$ cat src/rtl/cvm_dispense_ctrl.sv
`default_nettype none
// ============================================================================
// Module   : cvm_dispense_ctrl
// Purpose  : Dispense stage behind the coin-vending FSM. Queues del/rn/rd
//            strobes as pending counts and serialises them into timed
//            product-motor and nickel/dime ejector pulses. Tracks product,
//            nickel and dime stock, and flags sold-out, exact-change-only
//            and mechanical faults.
// Ports    : clk, rst (async, active-high)
//            del, rn, rd        request strobes, one request per high cycle
//            vend_done          chute sensor, product has dropped
//            refill, refill_*   one-cycle load of the three stock counters
//            fault_clr          clears fault, leaves S_FAULT
//            motor, eject_n, eject_d   actuator drives
//            busy, fault, sold_out, exact_change   status
//            prod_cnt, nick_cnt, dime_cnt          stock counts
// Revision : 1.0 - initial release
// ============================================================================
module cvm_dispense_ctrl #(
  parameter int MOTOR_CYC = 8,
  parameter int EJECT_CYC = 4,
  parameter int TIMEOUT   = 64,
  parameter int STOCK_W   = 8,
  parameter int PEND_W    = 3
) (
  input  logic               clk,
  input  logic               rst,
  input  logic               del,
  input  logic               rn,
  input  logic               rd,
  input  logic               vend_done,
  input  logic               refill,
  input  logic [STOCK_W-1:0] refill_prod,
  input  logic [STOCK_W-1:0] refill_nick,
  input  logic [STOCK_W-1:0] refill_dime,
  input  logic               fault_clr,
  output logic               motor,
  output logic               eject_n,
  output logic               eject_d,
  output logic               busy,
  output logic               fault,
  output logic               sold_out,
  output logic               exact_change,
  output logic [STOCK_W-1:0] prod_cnt,
  output logic [STOCK_W-1:0] nick_cnt,
  output logic [STOCK_W-1:0] dime_cnt
);

  // Index of each request channel in the pending/stock arrays.
  localparam int C_PROD = 0;
  localparam int C_NICK = 1;
  localparam int C_DIME = 2;

  // The shared phase timer must reach the longest of the three durations.
  localparam int C_TMAX =
    (TIMEOUT > MOTOR_CYC) ? ((TIMEOUT > EJECT_CYC) ? TIMEOUT : EJECT_CYC)
                          : ((MOTOR_CYC > EJECT_CYC) ? MOTOR_CYC : EJECT_CYC);
  localparam int C_TMR_W = $clog2(C_TMAX + 1);

  localparam logic [C_TMR_W-1:0] c_motor_last = C_TMR_W'(MOTOR_CYC - 1);
  localparam logic [C_TMR_W-1:0] c_eject_last = C_TMR_W'(EJECT_CYC - 1);
  localparam logic [C_TMR_W-1:0] c_wait_last  = C_TMR_W'(TIMEOUT - 1);
  localparam logic [C_TMR_W-1:0] c_tmr_one    = C_TMR_W'(1);
  localparam logic [PEND_W-1:0]  c_pend_max   = '1;
  localparam logic [PEND_W-1:0]  c_pend_one   = PEND_W'(1);
  localparam logic [STOCK_W-1:0] c_stock_one  = STOCK_W'(1);

  typedef enum logic [2:0] {
    S_IDLE  = 3'd0,
    S_MOTOR = 3'd1,
    S_WAIT  = 3'd2,
    S_EJD   = 3'd3,
    S_EJN   = 3'd4,
    S_GAP   = 3'd5,
    S_FAULT = 3'd6
  } state_t;

  state_t               r_state;
  state_t               w_state_nxt;
  logic [C_TMR_W-1:0]   r_tmr;
  logic [PEND_W-1:0]    r_pend      [3];
  logic [PEND_W-1:0]    w_pend_nxt  [3];
  logic [STOCK_W-1:0]   r_stock     [3];
  logic [STOCK_W-1:0]   w_refill_val[3];
  logic [2:0]           w_req;
  logic [2:0]           w_deq;
  logic [2:0]           w_dec;
  logic [2:0]           w_sat;
  logic                 w_fsm_fault;
  logic                 r_fault;

  assign w_req           = {rd, rn, del};
  assign w_refill_val[0] = refill_prod;
  assign w_refill_val[1] = refill_nick;
  assign w_refill_val[2] = refill_dime;

  // --------------------------------------------------------------------------
  // Pending request counters: pend <= pend + in - deq. An increment that
  // would overflow is dropped and raises fault; with a same-cycle dequeue the
  // net change is zero, so that case is never an overflow.
  // --------------------------------------------------------------------------
  always_comb begin
    w_sat = '0;
    for (int i = 0; i < 3; i++) begin
      w_pend_nxt[i] = r_pend[i];
      if (w_req[i] && !w_deq[i]) begin
        if (r_pend[i] == c_pend_max) begin
          w_sat[i] = 1'b1;
        end else begin
          w_pend_nxt[i] = r_pend[i] + c_pend_one;
        end
      end else if (!w_req[i] && w_deq[i]) begin
        w_pend_nxt[i] = r_pend[i] - c_pend_one;
      end
    end
  end

  always_ff @(posedge clk or posedge rst) begin
    if (rst) begin
      for (int i = 0; i < 3; i++) begin
        r_pend[i] <= '0;
      end
    end else begin
      for (int i = 0; i < 3; i++) begin
        r_pend[i] <= w_pend_nxt[i];
      end
    end
  end

  // --------------------------------------------------------------------------
  // Stock counters. Refill wins over a same-cycle vend decrement. The FSM
  // only decrements a nonzero count, so these cannot wrap below zero.
  // --------------------------------------------------------------------------
  always_ff @(posedge clk or posedge rst) begin
    if (rst) begin
      for (int i = 0; i < 3; i++) begin
        r_stock[i] <= '0;
      end
    end else begin
      for (int i = 0; i < 3; i++) begin
        if (refill) begin
          r_stock[i] <= w_refill_val[i];
        end else if (w_dec[i]) begin
          r_stock[i] <= r_stock[i] - c_stock_one;
        end
      end
    end
  end

  // --------------------------------------------------------------------------
  // Sticky fault. A new fault event in the same cycle as fault_clr wins so
  // that event is not lost.
  // --------------------------------------------------------------------------
  always_ff @(posedge clk or posedge rst) begin
    if (rst) begin
      r_fault <= 1'b0;
    end else if (w_fsm_fault || (|w_sat)) begin
      r_fault <= 1'b1;
    end else if (fault_clr) begin
      r_fault <= 1'b0;
    end
  end

  // --------------------------------------------------------------------------
  // FSM state register and phase timer. The timer restarts on every state
  // change, so in each timed state it holds the cycle index within the state.
  // --------------------------------------------------------------------------
  always_ff @(posedge clk or posedge rst) begin
    if (rst) begin
      r_state <= S_IDLE;
      r_tmr   <= '0;
    end else begin
      r_state <= w_state_nxt;
      if (w_state_nxt != r_state) begin
        r_tmr <= '0;
      end else begin
        r_tmr <= r_tmr + c_tmr_one;
      end
    end
  end

  // --------------------------------------------------------------------------
  // FSM next-state and drive decode. Drives are decoded from the state
  // register, so an asynchronous reset drops them at once.
  // --------------------------------------------------------------------------
  always_comb begin
    w_state_nxt = r_state;
    w_deq       = '0;
    w_dec       = '0;
    w_fsm_fault = 1'b0;
    motor       = 1'b0;
    eject_n     = 1'b0;
    eject_d     = 1'b0;
    case (r_state)
      S_IDLE: begin
        // Priority product > dime > nickel. An empty stock still consumes
        // the request but only raises fault and takes the gap cycle.
        if (r_pend[C_PROD] != '0) begin
          w_deq[C_PROD] = 1'b1;
          if (r_stock[C_PROD] == '0) begin
            w_fsm_fault = 1'b1;
            w_state_nxt = S_GAP;
          end else begin
            w_dec[C_PROD] = 1'b1;
            w_state_nxt   = S_MOTOR;
          end
        end else if (r_pend[C_DIME] != '0) begin
          w_deq[C_DIME] = 1'b1;
          if (r_stock[C_DIME] == '0) begin
            w_fsm_fault = 1'b1;
            w_state_nxt = S_GAP;
          end else begin
            w_dec[C_DIME] = 1'b1;
            w_state_nxt   = S_EJD;
          end
        end else if (r_pend[C_NICK] != '0) begin
          w_deq[C_NICK] = 1'b1;
          if (r_stock[C_NICK] == '0) begin
            w_fsm_fault = 1'b1;
            w_state_nxt = S_GAP;
          end else begin
            w_dec[C_NICK] = 1'b1;
            w_state_nxt   = S_EJN;
          end
        end
      end
      S_MOTOR: begin
        motor = 1'b1;
        if (r_tmr == c_motor_last) begin
          w_state_nxt = S_WAIT;
        end
      end
      S_WAIT: begin
        if (vend_done) begin
          w_state_nxt = S_GAP;
        end else if (r_tmr == c_wait_last) begin
          w_fsm_fault = 1'b1;
          w_state_nxt = S_FAULT;
        end
      end
      S_EJD: begin
        eject_d = 1'b1;
        if (r_tmr == c_eject_last) begin
          w_state_nxt = S_GAP;
        end
      end
      S_EJN: begin
        eject_n = 1'b1;
        if (r_tmr == c_eject_last) begin
          w_state_nxt = S_GAP;
        end
      end
      S_GAP: begin
        w_state_nxt = S_IDLE;
      end
      S_FAULT: begin
        if (fault_clr) begin
          w_state_nxt = S_IDLE;
        end
      end
      default: begin
        w_state_nxt = S_IDLE;
      end
    endcase
  end

  // --------------------------------------------------------------------------
  // Status outputs
  // --------------------------------------------------------------------------
  assign fault        = r_fault;
  assign busy         = (r_state != S_IDLE) || (r_pend[C_PROD] != '0) ||
                        (r_pend[C_NICK] != '0) || (r_pend[C_DIME] != '0);
  assign prod_cnt     = r_stock[C_PROD];
  assign nick_cnt     = r_stock[C_NICK];
  assign dime_cnt     = r_stock[C_DIME];
  assign sold_out     = (r_stock[C_PROD] == '0);
  assign exact_change = (r_stock[C_NICK] == '0) || (r_stock[C_DIME] == '0);

endmodule
`default_nettype wire
$ cat config.mk
export PLATFORM = asap7
export DESIGN_NAME = cvm_dispense_ctrl
export DESIGN_NICKNAME = d
export VERILOG_FILES = /design/src/rtl/cvm_dispense_ctrl.sv
export SDC_FILE = /design/constraint.sdc
export NUM_CORES = 1
export LEC_CHECK = 0
export ABC_CLOCK_PERIOD_IN_PS = 600
export BUFFER_PORTS_ARGS = -buffer_cell BUFx3_ASAP7_75t_R
export CORE_MARGIN = 2.5
export CORE_UTILIZATION = 41
export CORNER = TC
export CTS_CLUSTER_SIZE = 10
export DETAILED_ROUTE_END_ITERATION = 7
export GPL_ROUTABILITY_DRIVEN = 0
export HOLD_SLACK_MARGIN = 3.0
export PLACE_DENSITY = 0.66
export SYNTH_ARGS = -nofsm -noshare
export SYNTH_HDL_FRONTEND = slang
export SYNTH_SLANG_ARGS = --single-unit
$ cat constraint.sdc
# times in ps, capacitances in fF
create_clock -name clk -period 600 [get_ports clk]
set_clock_uncertainty 10 [all_clocks]
set_input_delay 60 -clock clk [delete_from_list [all_inputs] [get_ports clk]]
set_output_delay 60 -clock clk [all_outputs]
set_load 0.5 [all_outputs]
$ cat asap7_excerpts/config.mk
# From asap7/config.mk (excerpt)
# The design's config.mk overrides what is set with ?=.
export DONT_USE_CELLS          = *x1p*_ASAP7* *xp*_ASAP7*
export DONT_USE_CELLS          += SDF* ICG*
export PLACE_DENSITY ?= 0.60
export MIN_ROUTING_LAYER       ?= M2
export MIN_CLK_ROUTING_LAYER   ?= M4
export MAX_ROUTING_LAYER       ?= M7
$ cat asap7_excerpts/tech.lef
# From asap7/lef/asap7_tech_1x_201209.lef (excerpt)
LAYER M1
  TYPE ROUTING ;
  DIRECTION VERTICAL ;
  PITCH 0.036 ;
  WIDTH 0.018 ;
END M1
LAYER M2
  TYPE ROUTING ;
  DIRECTION HORIZONTAL ;
  WIDTH 0.018 ;
  PITCH 0.045 0.036 ;
END M2
LAYER M3
  TYPE ROUTING ;
  DIRECTION VERTICAL ;
  PITCH 0.036 ;
  WIDTH 0.018 ;
END M3
LAYER M4
  TYPE ROUTING ;
  DIRECTION HORIZONTAL ;
  PITCH 0.048 ;
  WIDTH 0.024 ;
END M4
LAYER M5
  TYPE ROUTING ;
  DIRECTION VERTICAL ;
  PITCH 0.048 ;
  WIDTH 0.024 ;
END M5
LAYER M6
  TYPE ROUTING ;
  DIRECTION HORIZONTAL ;
  PITCH 0.064 ;
  WIDTH 0.032 ;
END M6
LAYER M7
  TYPE ROUTING ;
  DIRECTION VERTICAL ;
  PITCH 0.064 ;
  WIDTH 0.032 ;
  TYPE ROUTING ;
  DIRECTION VERTICAL ;
END M7
# From asap7/lef/asap7sc7p5t_28_R_1x_220121a.lef (excerpt)
SITE asap7sc7p5t
  CLASS CORE ;
  SIZE 0.054 BY 0.270 ;
END asap7sc7p5t
$ cat asap7_excerpts/setRC.tcl
# From asap7/setRC.tcl (excerpt)
# kohm/um and fF/um, for estimates until the routed wires are extracted.
set_layer_rc -layer M2 -resistance 4.62311E-02 -capacitance 1.84542E-01
set_layer_rc -layer M3 -resistance 3.63251E-02 -capacitance 1.53955E-01
set_layer_rc -layer M4 -resistance 2.03083E-02 -capacitance 1.89434E-01
set_layer_rc -layer M5 -resistance 1.93005E-02 -capacitance 1.71593E-01
set_layer_rc -layer M6 -resistance 1.18619E-02 -capacitance 1.76146E-01
set_layer_rc -layer M7 -resistance 1.25311E-02 -capacitance 1.47030E-01
set_wire_rc -signal -resistance 3.23151E-02 -capacitance 1.73323E-01
set_wire_rc -clock -resistance 5.13971E-02 -capacitance 1.44549E-01
$ cat asap7_excerpts/cells.lib
/* Excerpt of the cell library that the flow read, with its values unchanged. It holds, for a
   selection of cell families, the type with the most total area after synthesis (run 1). It also
   covers part of the worst setup path after synthesis (run 1). Delay tables are given for some arcs
   of that path. Where several tables fit an arc's edges, the slowest sets its delay; tables that
   set no delay on this path are left out. Further tables are examples, with their first few index
   points only. All files have the units and conditions of the first. Everything else is left out.
   */
/* asap7/lib/NLDM/asap7sc7p5t_AO_RVT_TT_nldm_211120.lib.gz */
library (asap7sc7p5t_AO_RVT_TT_nldm_211120) {
  delay_model : table_lookup;
  capacitive_load_unit (1,ff);
  leakage_power_unit : "1pW";
  time_unit : "1ps";
  voltage_unit : "1V";
  nom_temperature : 25;
  nom_voltage : 0.7;
  operating_conditions (PVT_0P7V_25C) {
    process : 1;
    temperature : 25;
    voltage : 0.7;
  }
  lu_table_template (delay_template_7x7_x1) {
    variable_1 : input_net_transition;
    variable_2 : total_output_net_capacitance;
  }
  cell (AO21x1_ASAP7_75t_R) {
    area : 0.08748;
    leakage_power () {
      value : 121.333;
    }
    pin (Y) {
      direction : output;
      function : "(A1 * A2) + (B)";
    }
    pin (A1) {
      direction : input;
      capacitance : 0.556025;
    }
    pin (A2) {
      direction : input;
      capacitance : 0.57002;
    }
    pin (B) {
      direction : input;
      capacitance : 0.570737;
    }
  }
  cell (AO32x1_ASAP7_75t_R) {
    area : 0.11664;
    pin (Y) {
      direction : output;
      function : "(A1 * A2 * A3) + (B1 * B2)";
      timing () {
        related_pin : "B2";
        timing_sense : positive_unate;
        timing_type : combinational;
        when : "(A1 * A2 * !A3 * B1)";
        cell_fall (delay_template_7x7_x1) {
          index_1 ("5, 10, 20, 40, 80, 160, 320");
          index_2 ("0.72, 1.44, 2.88, 5.76, 11.52, 23.04, 46.08");
          values ( \
            "28.6414, 32.1138, 37.8189, 47.9293, 66.9643, 104.47, 179.219", \
            "30.1156, 33.5554, 39.3002, 49.4119, 68.4607, 105.965, 180.709", \
            "33.2229, 36.674, 42.4203, 52.5362, 71.5916, 109.096, 183.842", \
            "39.9461, 43.3726, 49.0534, 59.1734, 78.2181, 115.872, 190.66", \
            "50.4957, 54.0789, 59.9795, 70.2046, 89.2838, 126.811, 201.546", \
            "65.193, 69.0687, 75.1756, 85.5626, 104.737, 142.461, 217.266", \
            "85.2329, 89.6443, 96.2307, 106.996, 126.301, 163.885, 239.143" \
          );
        }
      }
    }
    pin (A1) {
      direction : input;
      capacitance : 0.502399;
    }
    pin (A2) {
      direction : input;
      capacitance : 0.416872;
    }
    pin (A3) {
      direction : input;
      capacitance : 0.465327;
    }
    pin (B1) {
      direction : input;
      capacitance : 0.443051;
    }
    pin (B2) {
      direction : input;
      capacitance : 0.401133;
    }
  }
}
/* asap7/lib/NLDM/asap7sc7p5t_OA_RVT_TT_nldm_211120.lib.gz */
library (asap7sc7p5t_OA_RVT_TT_nldm_211120) {
  lu_table_template (delay_template_7x7_x1) {
    variable_1 : input_net_transition;
    variable_2 : total_output_net_capacitance;
  }
  cell (OA211x2_ASAP7_75t_R) {
    area : 0.11664;
    pin (Y) {
      direction : output;
      function : "(A1 * B * C) + (A2 * B * C)";
      timing () {
        related_pin : "C";
        timing_sense : positive_unate;
        timing_type : combinational;
        when : "(A1 * A2 * B)";
        cell_fall (delay_template_7x7_x1) {
          index_1 ("5, 10, 20, 40, 80, 160, 320");
          index_2 ("1.44, 2.88, 5.76, 11.52, 23.04, 46.08, 92.16");
          values ( \
            "37.0058, 41.0607, 47.5157, 58.1901, 77.7215, 115.512, 190.652", \
            "38.6479, 42.7264, 49.1665, 59.8445, 79.4002, 117.215, 192.336", \
            "42.104, 46.1781, 52.5883, 63.3702, 82.926, 120.724, 195.861", \
            "49.774, 53.8421, 60.2916, 71.0875, 90.6308, 128.458, 203.58", \
            "64.0913, 68.2256, 74.6866, 85.4773, 104.973, 142.811, 217.838", \
            "86.499, 91.0953, 98.195, 109.334, 129.061, 166.855, 241.953", \
            "118.42, 123.889, 131.769, 143.737, 163.894, 201.632, 276.585" \
          );
        }
      }
    }
    pin (A1) {
      direction : input;
      capacitance : 0.488092;
    }
    pin (A2) {
      direction : input;
      capacitance : 0.516908;
    }
    pin (B) {
      direction : input;
      capacitance : 0.393812;
    }
    pin (C) {
      direction : input;
      capacitance : 0.404454;
    }
  }
}
/* asap7/lib/NLDM/asap7sc7p5t_SEQ_RVT_TT_nldm_220123.lib */
library (asap7sc7p5t_SEQ_RVT_TT_nldm_220123) {
  power_lut_template (passive_power_template_7x1) {
    variable_1 : input_transition_time;
  }
  cell (DFFASRHQNx1_ASAP7_75t_R) {
    area : 0.37908;
    leakage_power () {
      value : 288.555;
    }
    pin (QN) {
      direction : output;
      function : "IQN";
    }
    pin (CLK) {
      direction : input;
      capacitance : 0.462899;
      internal_power () {
        when : "(!D * !RESETN * !SETN * !QN)";
        rise_power (passive_power_template_7x1) {
          index_1 ("5, 10, 20");
          values ( \
            "0.267014, 0.264108, 0.259228" \
          );
        }
      }
    }
    pin (D) {
      direction : input;
      capacitance : 0.561679;
    }
    pin (RESETN) {
      direction : input;
      capacitance : 0.73979;
    }
    pin (SETN) {
      direction : input;
      capacitance : 1.07945;
    }
    ff (IQN,IQNN) {
      clear : "!SETN";
      clocked_on : "CLK";
      next_state : "!D";
      preset : "!RESETN";
    }
  }
}
/* asap7/lib/NLDM/asap7sc7p5t_SIMPLE_RVT_TT_nldm_211120.lib.gz */
library (asap7sc7p5t_SIMPLE_RVT_TT_nldm_211120) {
  lu_table_template (delay_template_7x7_x1) {
    variable_1 : input_net_transition;
    variable_2 : total_output_net_capacitance;
  }
  cell (AND2x2_ASAP7_75t_R) {
    area : 0.08748;
    leakage_power () {
      value : 149.786;
    }
    pin (Y) {
      direction : output;
      function : "(A * B)";
    }
    pin (A) {
      direction : input;
      capacitance : 0.483326;
    }
    pin (B) {
      direction : input;
      capacitance : 0.526322;
    }
  }
  cell (AND3x2_ASAP7_75t_R) {
    area : 0.10206;
    pin (Y) {
      direction : output;
      function : "(A * B * C)";
      timing () {
        related_pin : "C";
        timing_sense : positive_unate;
        timing_type : combinational;
        cell_fall (delay_template_7x7_x1) {
          index_1 ("5, 10, 20, 40, 80, 160, 320");
          index_2 ("1.44, 2.88, 5.76, 11.52, 23.04, 46.08, 92.16");
          values ( \
            "17.7053, 20.6706, 25.814, 35.4365, 54.2806, 91.8007, 166.704", \
            "19.4887, 22.4499, 27.6048, 37.2251, 56.0749, 93.5979, 168.503", \
            "23.2296, 26.1804, 31.3764, 41.001, 59.8454, 97.3404, 172.246", \
            "29.616, 32.6338, 37.8482, 47.4532, 66.34, 103.829, 178.717", \
            "38.3855, 41.6545, 47.0114, 56.7818, 75.6489, 113.197, 188.102", \
            "50.3919, 53.9539, 59.6777, 69.6448, 88.5729, 126.202, 201.071", \
            "66.3133, 70.486, 76.8115, 87.1175, 106.069, 143.533, 218.475" \
          );
        }
      }
    }
    pin (A) {
      direction : input;
      capacitance : 0.590458;
    }
    pin (B) {
      direction : input;
      capacitance : 0.550805;
    }
    pin (C) {
      direction : input;
      capacitance : 0.584114;
    }
  }
  cell (XNOR2x2_ASAP7_75t_R) {
    area : 0.16038;
    leakage_power () {
      value : 236.537;
    }
    pin (Y) {
      direction : output;
      function : "(A * B) + (!A * !B)";
    }
    pin (A) {
      direction : input;
      capacitance : 0.972655;
    }
    pin (B) {
      direction : input;
      capacitance : 0.940348;
    }
  }
}
# == Word-level counts from Yosys, hierarchy flattened ==
# Cells that the tools add are included.
# word_totals
regBits,44
output_inout_bits,31
wordCells,134
inputBits,32
# op_classes
reduce_logical,37
n_mux,63
n_eq_ne,15
addsub,10
# op_table
cell,count
$mux 3,21
$mux 8,6
$mux 1,31
$logic_not 8->1,3
$sub 8x1->8 const B,3
$eq 3x3->1 const B,5
$pmux 3 s5,1
$reduce_bool 2->1,7
$reduce_bool 3->1,4
$add 3x1->3 const B,3
$sub 3x1->3 const B,3
$add 7x1->7 const B,1
$eq 7x2->1 const B,1
$eq 7x3->1 const B,1
$eq 7x6->1 const B,1
$mux 7,1
$eq 3x2->1 const B,2
$logic_and 1x1->1,6
$logic_not 1->1,6
$ne 2x2->1 const B,3
$reduce_and 2->1,3
$logic_or 1x1->1,5
$mux 2,2
$eq 3x1->1 const B,1
5 further kinds,5

# == Logic depth before layout (Yosys ltp) ==
# Gate-level depths: netlist (run 1).
# depth
ltp_word,11
mapped_depth,8
mapped_depth_nobuf,6

# == Worst setup path before layout (run 1) ==
# Ideal clock, no wire load.
# synth_path
path_type,flip-flop to flip-flop
from,register r_pend[8] (netlist name)
to,register r_tmr[2]
n_path_buf,2
synth_period_minus_slack_ps,319.6
t_required_ps,569.4
path_slack_ps,280.4
setup_time_ps,20.6
arrival_time_ps,289.1
path_stages_with_launch,9
cell_sequence,DFFASRHQNx1 > BUFx6f > AND3x2 > BUFx6f > OA211x2 > AO32x1 > OR3x2 > AOI221x1 > AND3x2
# synth_via
elab_chain_cells,5
# synth_rtl
item,line_no,rtl
start: declaration,81,logic [PEND_W-1:0] r_pend [3];
start signal: indexed assignment,125,r_pend[i] <= w_pend_nxt[i];
$reduce_bool 3->1,198,if (r_pend[C_PROD] != '0) begin
$mux 3,198,
$pmux 3 s5,194,case (r_state)
net w_state_nxt[2],79,state_t w_state_nxt;
$ne 3x3->1,174,if (w_state_nxt != r_state) begin
$mux 7,174,
end signal: assignment,177,r_tmr <= r_tmr + c_tmr_one;
end: declaration,80,logic [C_TMR_W-1:0] r_tmr;
# The timed path passes the listed nets, and every way through them passes these cells.
# A chain may end at the register's enable or synchronous reset.

# == Worst setup path after layout (run 1) ==
# layout_path
from,register r_state[2]
to,register r_tmr[2]
# layout_via
elab_chain_cells,6
elab_cells_between_ends,18
cone_classes,eq/ne: 6; mux: 10; reduce/logical: 2
# layout_rtl
item,line_no,rtl
start: declaration,78,state_t r_state;
start signal: assignment,173,r_state <= w_state_nxt;
$mux 3,216,end else if (r_pend[C_NICK] != '0) begin
$mux 3,207,end else if (r_pend[C_DIME] != '0) begin
$mux 3,198,
$pmux 3 s5 *,194,
net w_state_nxt[2],79,
$ne 3x3->1 *,174,
$mux 7 *,174,
# Mark *: on every way through the listed nets, which the timed path passes. The rest lies on a longest branch.

# == Use of the excerpt's cells after synthesis (run 1) ==
# synth_cells_by_type
cell_type,count,area_um2
DFFASRHQNx1,44,16.680
AO21x1,46,4.024
XNOR2x2,19,3.047
AND2x2,29,2.537
OA211x2,7,0.816
AND3x2,5,0.510
AO32x1,2,0.233
types not in the excerpt (28),188,17.015
all cells,340,44.863

# == Worst setup path after synthesis (run 1), arc by arc ==
# Ideal clock, no wire load.
# synth_path_start
path_type,flip-flop to flip-flop
launch_clk_at_ps,0.0
# synth_path_arcs
cell_type,pins,edges,in_slew_ps,fanout,load_fF,cell_delay_ps,t_out_ps
DFFASRHQNx1,CLK->QN,rise->fall,0.0,1,1.20,54.5,54.5
BUFx6f,A->Y,fall->fall,25.6,9,5.70,25.1,79.6
AND3x2,C->Y,fall->fall,11.6,1,1.20,19.6,99.2
BUFx6f,A->Y,fall->fall,8.3,8,5.39,19.0,118.2
OA211x2,C->Y,fall->fall,10.8,1,0.40,36.0,154.2
AO32x1,B2->Y,fall->fall,12.0,1,0.55,29.9,184.1
OR3x2,B->Y,fall->fall,10.8,2,1.39,35.5,219.6
AOI221x1,A2->Y,fall->rise,14.2,7,3.60,33.6,253.2
AND3x2,B->Y,rise->rise,55.3,1,0.56,35.8,289.1
# synth_path_end
arrival_time_ps,289.1
t_required_ps,569.4
path_slack_ps,280.4

==> results of run 1 <==
==> metrics by stage <==
stage | util | area (µm²)
6_report | 0.502 | 53.7
2_1_floorplan | - | 46.7
4_1_cts | 0.502 | 53.7
3_3_place_gp | 0.492 | 52.6
3_5_place_dp | 0.492 | 52.6
5_1_grt | 0.502 | 53.7
==> critical path: stages, from the launching register on <==
cell         delay, ps
DFFASRHQNx1        103
AND3x2              46
OA211x2             40
AO32x1              31
OR3x2               36
AOI221x1            41
AND3x2              40
==> cells in the mapped netlist, types with 3 or more instances <==
library cell,n
AOI21x1,8
AND4x1,10
BUFx6f,4
OR4x1,4
BUFx2,17
AND2x2,29
NAND2x1,14
AND3x2,5
AND3x1,25
OR2x2,3
OAI21x1,12
INVx1,43
AO22x1,3
OA211x2,7
NOR2x1,6
XNOR2x2,19
DFFASRHQNx1,44
OR3x1,11
AO21x1,46
OA21x2,6
NAND3x1,4
==> layer usage <==
layer,global-route usage,routed length [µm],vias up
M1,-,-,1303
M2,0.102,357,1831
M3,0.0903,467,179
M4,0.0311,117,39
M5,0.0178,46,0
M6,0,0,0
M7,0,0,-
==> flip-flops by register name, summed over array words and instances (netlist names) <==
| register | flops |
|---|---|
| r_pend | 9 |
| r_tmr | 7 |
| prod_cnt | 8 |
| r_state | 3 |
| dime_cnt | 8 |
| nick_cnt | 8 |
| fault | 1 |
==> worst min-delay path by stage <==
| stage | from | end |
|---|---|---|
| final | refill_dime[6] | dime_cnt[6]$_DFFE_PP0P_ |
| after global routing | refill_nick[0] | nick_cnt[0]$_DFFE_PP0P_ |
| after CTS | refill_dime[6] | dime_cnt[6]$_DFFE_PP0P_ |
| after detailed placement | prod_cnt[1]$_DFFE_PP0P_ | prod_cnt[1]$_DFFE_PP0P_ |
| after global placement | prod_cnt[1]$_DFFE_PP0P_ | prod_cnt[1]$_DFFE_PP0P_ |
| after floorplan | prod_cnt[1]$_DFFE_PP0P_ | prod_cnt[1]$_DFFE_PP0P_ |
==> report_power, final <==
group	internal (mW)	leakage [nW]	total, mW	switching (mW)
Combinational	0.0688	30.5	0.124	0.0553
Sequential	0.0952	7.69	0.128	0.0325
Clock	0.0170	0.827	0.0470	0.0300
==> layout make-up <==
cell class / instances / area, µm² / area share
Multi-Input combinational cell: 230 / 24.3 / 0.454
Sequential cell: 44 / 16.7 / 0.311
Timing Repair Buffer: 68 / 5.88 / 0.110
Tap cell: 76 / 2.22 / 0.0413
Tie cell: 44 / 1.92 / 0.0359
Inverter: 43 / 1.88 / 0.0351
Clock buffer: 6 / 0.569 / 0.0106
Clock inverter: 2 / 0.160 / 0.00299
==> cells by family after synthesis <==
family	count (synthesis)	share of synthesized area
AOI/OAI and AO/OA	92	0.221
buffers and inverters	65	0.0845
xor gates and xnor gates	21	0.0751
DFF	44	0.372
and+or+nand+nor	117	0.246
other	1	0.000975
==> what timing repair did <==
action                                 4_1_cts  5_1_grt
hold buffers                                 5        0
endpoints found under the hold margin        5        0
setup endpoints to repair                    0        0
==> flow_summary.yaml, run 1 <==
layout:
  fin_nets: 468
  area_growth_pct: 19.6
  final_common_cell: "BUFx3"
  layout_common_cells: "BUFx3 (63), AO21x1 (46), DFFASRHQNx1 (44), TIEHIx1 (44), INVx1 (43)"
  fill_cells: 596
  fin_cells: 513
  drive_above_1_share: 0.346
  n_antenna_cell: 0
critical_path:
  arrival_ps: 396
  startpoint: "r_state[2]$_DFF_PP0_"
  worstPathRequired_ps: 630
  path_class: "reg -> reg"
  critPathMaxFanout: 11
  worst-r2r-setup-slack_ps: 234
  worstSetupEndpointType: "flop"
  r2r-end: "r_tmr[2]$_DFF_PP0_"
  r2r_cells: 6
  reg2reg_from: "r_state[2]$_DFF_PP0_"
  crit_path_start_kind: "flop"
  critical_path.endpoint: "r_tmr[2]$_DFF_PP0_"
route:
  ant_nets: 0
  wire_per_inst_um: 1.93
  drtIter0Drc: 132
  num_vias: 3352
  routed_via_density: 6.53
  first_pass_iters: 3
  drc: 0
  wl_um: 989
floorplan:
  start_util: 0.420
  core_um2: 107
  die_y_um: 15.5
  io_pins: 63
  die_w_um: 15.5
  dieArea_um2: 239
  row_count: 38
timing:
  worst_pin_slew_ps: 167
  rsz0062_at_grt: "no"
  fmax_mhz: 2730
  finalCriticalPeriod_ps: 366
  fin_crit_sh: 0.611
  finalSetupViolCount: 0
  hold_slack_ps: 16.9
  relSlewSlack: 0.478
  finalMaxSlewViolations: 0
  fin_ws_ps: 234
  tns_ps: 0
  final_hold_viol_count: 0
power:
  power_density_nw_per_um2: 5570
  leakage_nw: 39.0
  report.power.total_uw: 299
  ir_drop_v: 0.00181
clock_tree:
  clock_latency_ps: 58
  root_buffer: "BUFx2"
  cts_tree: "built"
  clock_sinks: 44
  post_cts_resized: 0
  htreeDepth: 2
  cts_setup_buffers: 0
  cts_made_buffers: 5
  clkSlewWorstSetupHoldPaths_ps: 45
  clk_path_buf_depth: 2
synthesis:
  yosysWarnings: 1
  ys_types: 35
  synth_top_area_cell: "DFFASRHQNx1"
  syn-cell-area_um2: 44.9
  synth_seq_area_share: 0.372
  yosys_most_used_dff: "DFFASRHQNx1"
  synth_cells: 340
  synth_seq_cells: 44
  synth.avg_cell_area_um2: 0.132
  synthTopCellsByArea: "DFFASRHQNx1 (37%), AO21x1 (9.0%), XNOR2x2 (6.8%)"
  yosys.area.top_type_share: 0.372
  async_flop_share: 1.00
run:
  cap_violations: 0
place:
  preCtsSetupSlack_ps: 242
  place_inst: 500
  place.detailed.hpwl_um: 765
  io_buffers: 62
min_path:
  hold_class: "in -> reg"
  min_path_cells: 3
global_routing:
  grt_pass1_vias: 3073
  grt_util_all_layers: 0.0491
  grt.overflow.total: 0
  grt_pass1_wl_um: 1550
  grt_max_degree: 45
outcome:
  status: "completed"
Power figures use the tool's default switching activity.
==> inputs of run 2 (changes only) <==
Settings changed: ABC_CLOCK_PERIOD_IN_PS 600 to 305, PLACE_DENSITY 0.66 to 0.68.
Clock period 600 ps to 305 ps, I/O delays scaled along.
==> run 2 against run 1 <==
Effect of this change: the run now ends with negative setup slack unresolved; count of clock-buffer cells in the layout down 1; die area did not move; sequential share of layout area decreased by 4.0 points; sequential power rose by 68%; critical path type unchanged; clock power increased by 80%; first-iteration DRC count shrank 21%; sequential cell count did not move; cell area is 15% higher; non-clock buffer count is 94 higher; setup slack got worse by 250 ps; register-to-register slack worse by 250 ps.
==> flow_summary.yaml, run 2 (same netlist as run 1, synthesis figures left out) <==
route:
  wl_m3_um: 503
  wire_per_inst_um: 1.71
  routed_via_density: 6.20
  ant_nets: 0
  first_pass_iters: 4
  wl_um: 1040
  num_vias: 3766
  drc: 0
  drtIter0Drc: 104
  drt-m2-wl_um: 370
  wl_m4_um: 125
  routed.top_layer: "M5"
global_routing:
  grt_pass1_wl_um: 1690
  grt_pass1_vias: 3518
  grt_max_degree: 45
  grt_util_all_layers: 0.0520
  grt.overflow.total: 0
floorplan:
  die_w_um: 15.5
  row_count: 38
  start_util: 0.420
  dieArea_um2: 239
  io_pins: 63
  die_y_um: 15.5
  core_um2: 107
min_path:
  min_from: "refill_dime[1]"
  min_path_cells: 4
  hold_class: "in -> reg"
  whs_endpoint: "dime_cnt[1]$_DFFE_PP0P_"
clock_tree:
  htreeDepth: 2
  clock_latency_ps: 58
  clkSlewWorstSetupHoldPaths_ps: 47
  clock_sinks: 44
  clk_path_buf_depth: 2
  cts_tree: "built"
  root_buffer: "BUFx2"
  cts_made_buffers: 5
layout:
  final_common_cell: "BUFx3"
  fill_cells: 570
  largest_reg_flops: 9
  top_register: "r_pend"
  n_antenna_cell: 0
  fin_cells: 607
  drive_above_1_share: 0.469
  design_area_um2: 61.5
  layout_common_cells: "BUFx3 (119), BUFx2 (48), AO21x1 (46), DFFASRHQNx1 (44), TIEHIx1 (44)"
  area_growth_pct: 37.1
  fin_nets: 562
  utilization: 0.575
place:
  place_area_um2: 57.5
  place_inst: 555
  io_buffers: 62
  place.detailed.hpwl_um: 814
  preCtsSetupSlack_ps: -3.89
timing:
  final_hold_viol_count: 0
  hold_slack_ps: 5.71
  tns_ps: -19.5
  fin_crit_sh: 1.04
  worst_pin_slew_ps: 189
  fmax_mhz: 3150
  finalCriticalPeriod_ps: 317
  relSlewSlack: 0.411
  rsz0062_at_grt: "yes"
  finalMaxSlewViolations: 0
  fin_ws_ps: -12.2
  finalSetupViolCount: 6
power:
  ir_drop_v: 0.00389
  power_density_nw_per_um2: 10500
  report.power.total_uw: 648
  leakage_nw: 49.9
critical_path:
  crit_slowest_cell: "DFFASRHQNx1"
  worstPathRequired_ps: 336
  r2r-end: "r_tmr[4]$_DFF_PP0_"
  path_class: "reg -> reg"
  worst-r2r-setup-slack_ps: -12
  path_cells: "AND3x2 > OA211x2 > AO32x1 > OR3x2 > AOI221x1 > AND3x2"
  critical-path-top-delay-family: "compound AO/OA/AOI/OAI gates"
  arrival_ps: 348
  reg2reg_from: "r_state[1]$_DFF_PP0_"
  r2r_cells: 6
  max_stage_delay_ps: 73
  critPathMaxFanout: 7
  crit_path_start_kind: "flop"
  crit_path_frequent_cell: "AND3x2"
  cp.buffers_inverters: 0
  worstSetupEndpointType: "flop"
run:
  cap_violations: 0
outcome:
  status: "finished with violations"
  violations: "negative setup slack"
## run 2: cell count changes in the layout (fill, tap and decap cells not counted), moves of 2 or more
cell / previous run / this run
AND3x1: 25 / 23
BUFx2: 10 / 48
BUFx3: 63 / 119
AND3x4: 0 / 2
## run 2: final cells by class
cell class                      instances  area, µm²  area share
Timing Repair Buffer                  162       13.5       0.220
Inverter                               43       1.90      0.0308
Sequential cell                        44       16.7       0.271
Clock buffer                            5      0.365     0.00593
Multi-Input combinational cell        230       24.6       0.400
Tie cell                               44       1.92      0.0313
Clock inverter                          3      0.277     0.00450
Tap cell                               76       2.22      0.0360
## run 2: how the worst max path moves through the flow
stage | from | endpoint | slack [ps] | cells after the start
after CTS | r_state[1]$_DFF_PP0_ | r_tmr[4]$_DFF_PP0_ | -12 | 6
after floorplan | r_pend[8]$_DFFE_PP0P_ | r_tmr[2]$_DFF_PP0_ | -14 | 8
after global routing | r_state[1]$_DFF_PP0_ | r_tmr[4]$_DFF_PP0_ | -22 | 6
after detailed placement | r_state[1]$_DFF_PP0_ | r_tmr[2]$_DFF_PP0_ | -4 | 6
final | r_state[1]$_DFF_PP0_ | r_tmr[4]$_DFF_PP0_ | -12 | 6
after global placement | r_state[1]$_DFF_PP0_ | r_tmr[4]$_DFF_PP0_ | -0.02 | 6
## run 2: routing by layer
metal | vias to the layer above | global-route usage
M1 | 1491 | -
M2 | 2031 | 0.109
M3 | 198 | 0.102
M4 | 46 | 0.0280
M5 | 0 | 0.0148
M6 | 0 | 0
M7 | - | 0
## run 2: where the power goes
part           switching (mW)  leakage, nW  internal, mW
Combinational           0.160         41.5         0.188
Sequential             0.0276         7.69         0.187
Clock                  0.0622        0.674        0.0223
## run 2: repair_timing
action | in CTS | in global routing
gates resized for setup | 0 | 3
hold buffers | 35 | 8
endpoints found under the hold margin | 43 | 8
setup buffers | 0 | 1
pin swaps | 0 | 1
endpoints found under the setup margin | 6 | 8
## run 2: worst register-to-register path, stage by stage, from the launching register on
cell and delay, ps:
DFFASRHQNx1 73, AND3x2 32, OA211x2 38, AO32x1 31
OR3x2 37, AOI221x1 39, AND3x2 40
==> inputs of run 3 (changes only) <==
Settings changed: BUFFER_PORTS_ARGS -buffer_cell BUFx3_ASAP7_75t_R to -buffer_cell BUFx2_ASAP7_75t_R, SLEW_MARGIN set to 20.
==> run 3 against run 2 <==
Effect of this change: clock power decreased by 1%; largest power group unchanged; sequential share of layout area grew 0.36 points; first-iteration DRC count is 35% lower; non-clock buffer count down 4; the run still ends with negative setup slack unresolved; largest cell class unchanged; setup slack better by 5.9 ps; fmax increased by 1.9%; global-route usage fell by 0.15 points; sequential cell count is the same; hold slack about the same; cell count is 0.66% lower.
==> flow_summary.yaml, run 3 (same netlist as run 1, synthesis figures left out) <==
clock_tree:
  clk_path_buf_depth: 2
  htreeDepth: 2
  clock_latency_ps: 58
  clock_sinks: 44
  root_buffer: "BUFx2"
  cts_tree: "built"
  clkSlewWorstSetupHoldPaths_ps: 46
  cts_made_buffers: 5
power:
  leakage_nw: 47.7
  seqPwrFrac: 0.329
  p_clk_frac: 0.128
  ir_drop_v: 0.00472
  power.net_switching_uw: 252
  p_comb_frac: 0.543
  internal_power_uw: 400
  swShare: 0.386
  power_density_nw_per_um2: 10700
critical_path:
  worstPathRequired_ps: 335
  crit_path_start_kind: "flop"
  critical-path-top-delay-family: "simple AND/OR/NAND/NOR gates"
  critPathMaxFanout: 7
  path_class: "reg -> reg"
  r2r-end: "r_tmr[4]$_DFF_PP0_"
  crit_slowest_cell: "DFFASRHQNx1"
  path_cells: "AND3x4 > OA211x2 > AO32x1 > OR3x2 > AOI221x1 > BUFx6f > AND3x2"
  max_stage_delay_ps: 76
  startpoint: "r_state[1]$_DFF_PP0_"
  worst-r2r-setup-slack_ps: -6
  reg2reg_from: "r_state[1]$_DFF_PP0_"
  worstSetupEndpointType: "flop"
  r2r_cells: 7
  arrival_ps: 341
  worst-path-stages: 7
  cp.buffers_inverters: 1
  critical_path.endpoint: "r_tmr[4]$_DFF_PP0_"
layout:
  drive_above_1_share: 0.465
  fill_cells: 574
  n_antenna_cell: 0
  design_area_um2: 60.7
  multi_input_comb_area_um2: 24.9
  layout_common_cells: "BUFx2 (102), BUFx3 (60), AO21x1 (46), DFFASRHQNx1 (44), TIEHIx1 (44)"
  regArea_um2: 16.7
  area_growth_pct: 35.3
  largest_reg_flops: 9
  final_common_cell: "BUFx2"
  utilization: 0.567
  fin_nets: 558
  top_register: "r_pend"
min_path:
  hold_class: "in -> reg"
timing:
  finalMaxSlewViolations: 0
  final_hold_viol_count: 0
  rsz0062_at_grt: "yes"
  finalCriticalPeriod_ps: 311
  worst_pin_slew_ps: 198
  fin_crit_sh: 1.02
  relSlewSlack: 0.381
  fmax_mhz: 3210
  fin_ws_ps: -6.25
  finalSetupViolCount: 2
place:
  place.detailed.hpwl_um: 827
  place_area_um2: 56.7
  io_buffers: 62
floorplan:
  core_um2: 107
  row_count: 38
  start_util: 0.420
  io_pins: 63
  dieArea_um2: 239
  die_y_um: 15.5
  die_w_um: 15.5
global_routing:
  grt_pass1_vias: 3488
  grt_pass1_wl_um: 1630
  grt_util_all_layers: 0.0505
  grt.overflow.total: 0
  grt_max_degree: 45
route:
  num_vias: 3706
  wl_m3_um: 492
  routed_via_density: 6.15
  wl_m4_um: 138
  wl_um: 1030
  ant_nets: 0
  first_pass_iters: 4
  wire_per_inst_um: 1.70
  drc: 0
  drtIter0Drc: 68
  routed.top_layer: "M5"
  drt-m2-wl_um: 361
outcome:
  status: "finished with violations"
  violations: "negative setup slack"
run:
  cap_violations: 0
[run 3: layout make-up]
cell class	instances	area share
Multi-Input combinational cell	230	0.410
Sequential cell	44	0.275
Timing Repair Buffer	158	0.205
Tap cell	76	0.0365
Tie cell	44	0.0317
Inverter	43	0.0312
Clock buffer	5	0.00601
Clock inverter	3	0.00457
[run 3: power by group through the flow]
stage	Clock [mW]	Combinational, mW	Sequential, mW
finish	0.0833	0.354	0.215
global route	0.0895	0.373	0.217
CTS	0.0855	0.353	0.215
detailed placement	0	0.330	0.220
global placement	0	0.327	0.219
floorplan	0	0.237	0.219
[run 3: per-stage QoR]
stage                     std cells  hold slack, ps  TNS [ps]  setup WS [ps]  power [mW]
final                           603            5.69     -6.27          -6.25       0.652
after global placement          556            44.5         0           1.16       0.546
after floorplan                 383            27.6     -55.3          -13.9       0.457
after CTS                       597            3.40     -7.74          -6.54       0.653
after detailed placement        556            44.7     -3.17          -1.75       0.550
after global routing            603            3.26     -44.5          -11.9       0.679
[run 3: worst reg2reg max path: cells and delay by family, from the launching register on]
family | cells | stage delay (ps)
simple gates | 3 | 100
compound gates | 3 | 87
flops | 1 | 76
buf+inv | 1 | 23
[run 3: worst min path at each step]
stage,to,slack (ps),depth (start not counted),start
5_1_grt,prod_cnt[2]$_DFFE_PP0P_,3,4,refill_prod[2]
3_3_place_gp,dime_cnt[7]$_DFFE_PP0P_,44,2,refill_dime[7]
3_5_place_dp,prod_cnt[7]$_DFFE_PP0P_,45,2,refill_prod[7]
6_report,dime_cnt[6]$_DFFE_PP0P_,6,4,refill_dime[6]
2_1_floorplan,nick_cnt[1]$_DFFE_PP0P_,28,1,refill_nick[1]
4_1_cts,dime_cnt[3]$_DFFE_PP0P_,3,2,rst
[run 3: metal layers]
layer / GRT usage / vias up
M4: 0.0304 / 42
M6: 0 / 0
M5: 0.0135 / 0
M3: 0.0992 / 195
M2: 0.104 / 1986
M1: - / 1483
M7: 0 / -
[run 3: repair_timing]
item / in CTS / in global routing
resized for setup: 2 / 3
pin swaps: 1 / 2
endpoints found under the setup margin: 4 / 10
hold buffers: 30 / 5
setup buffers: 3 / 1
endpoints found under the hold margin: 26 / 7
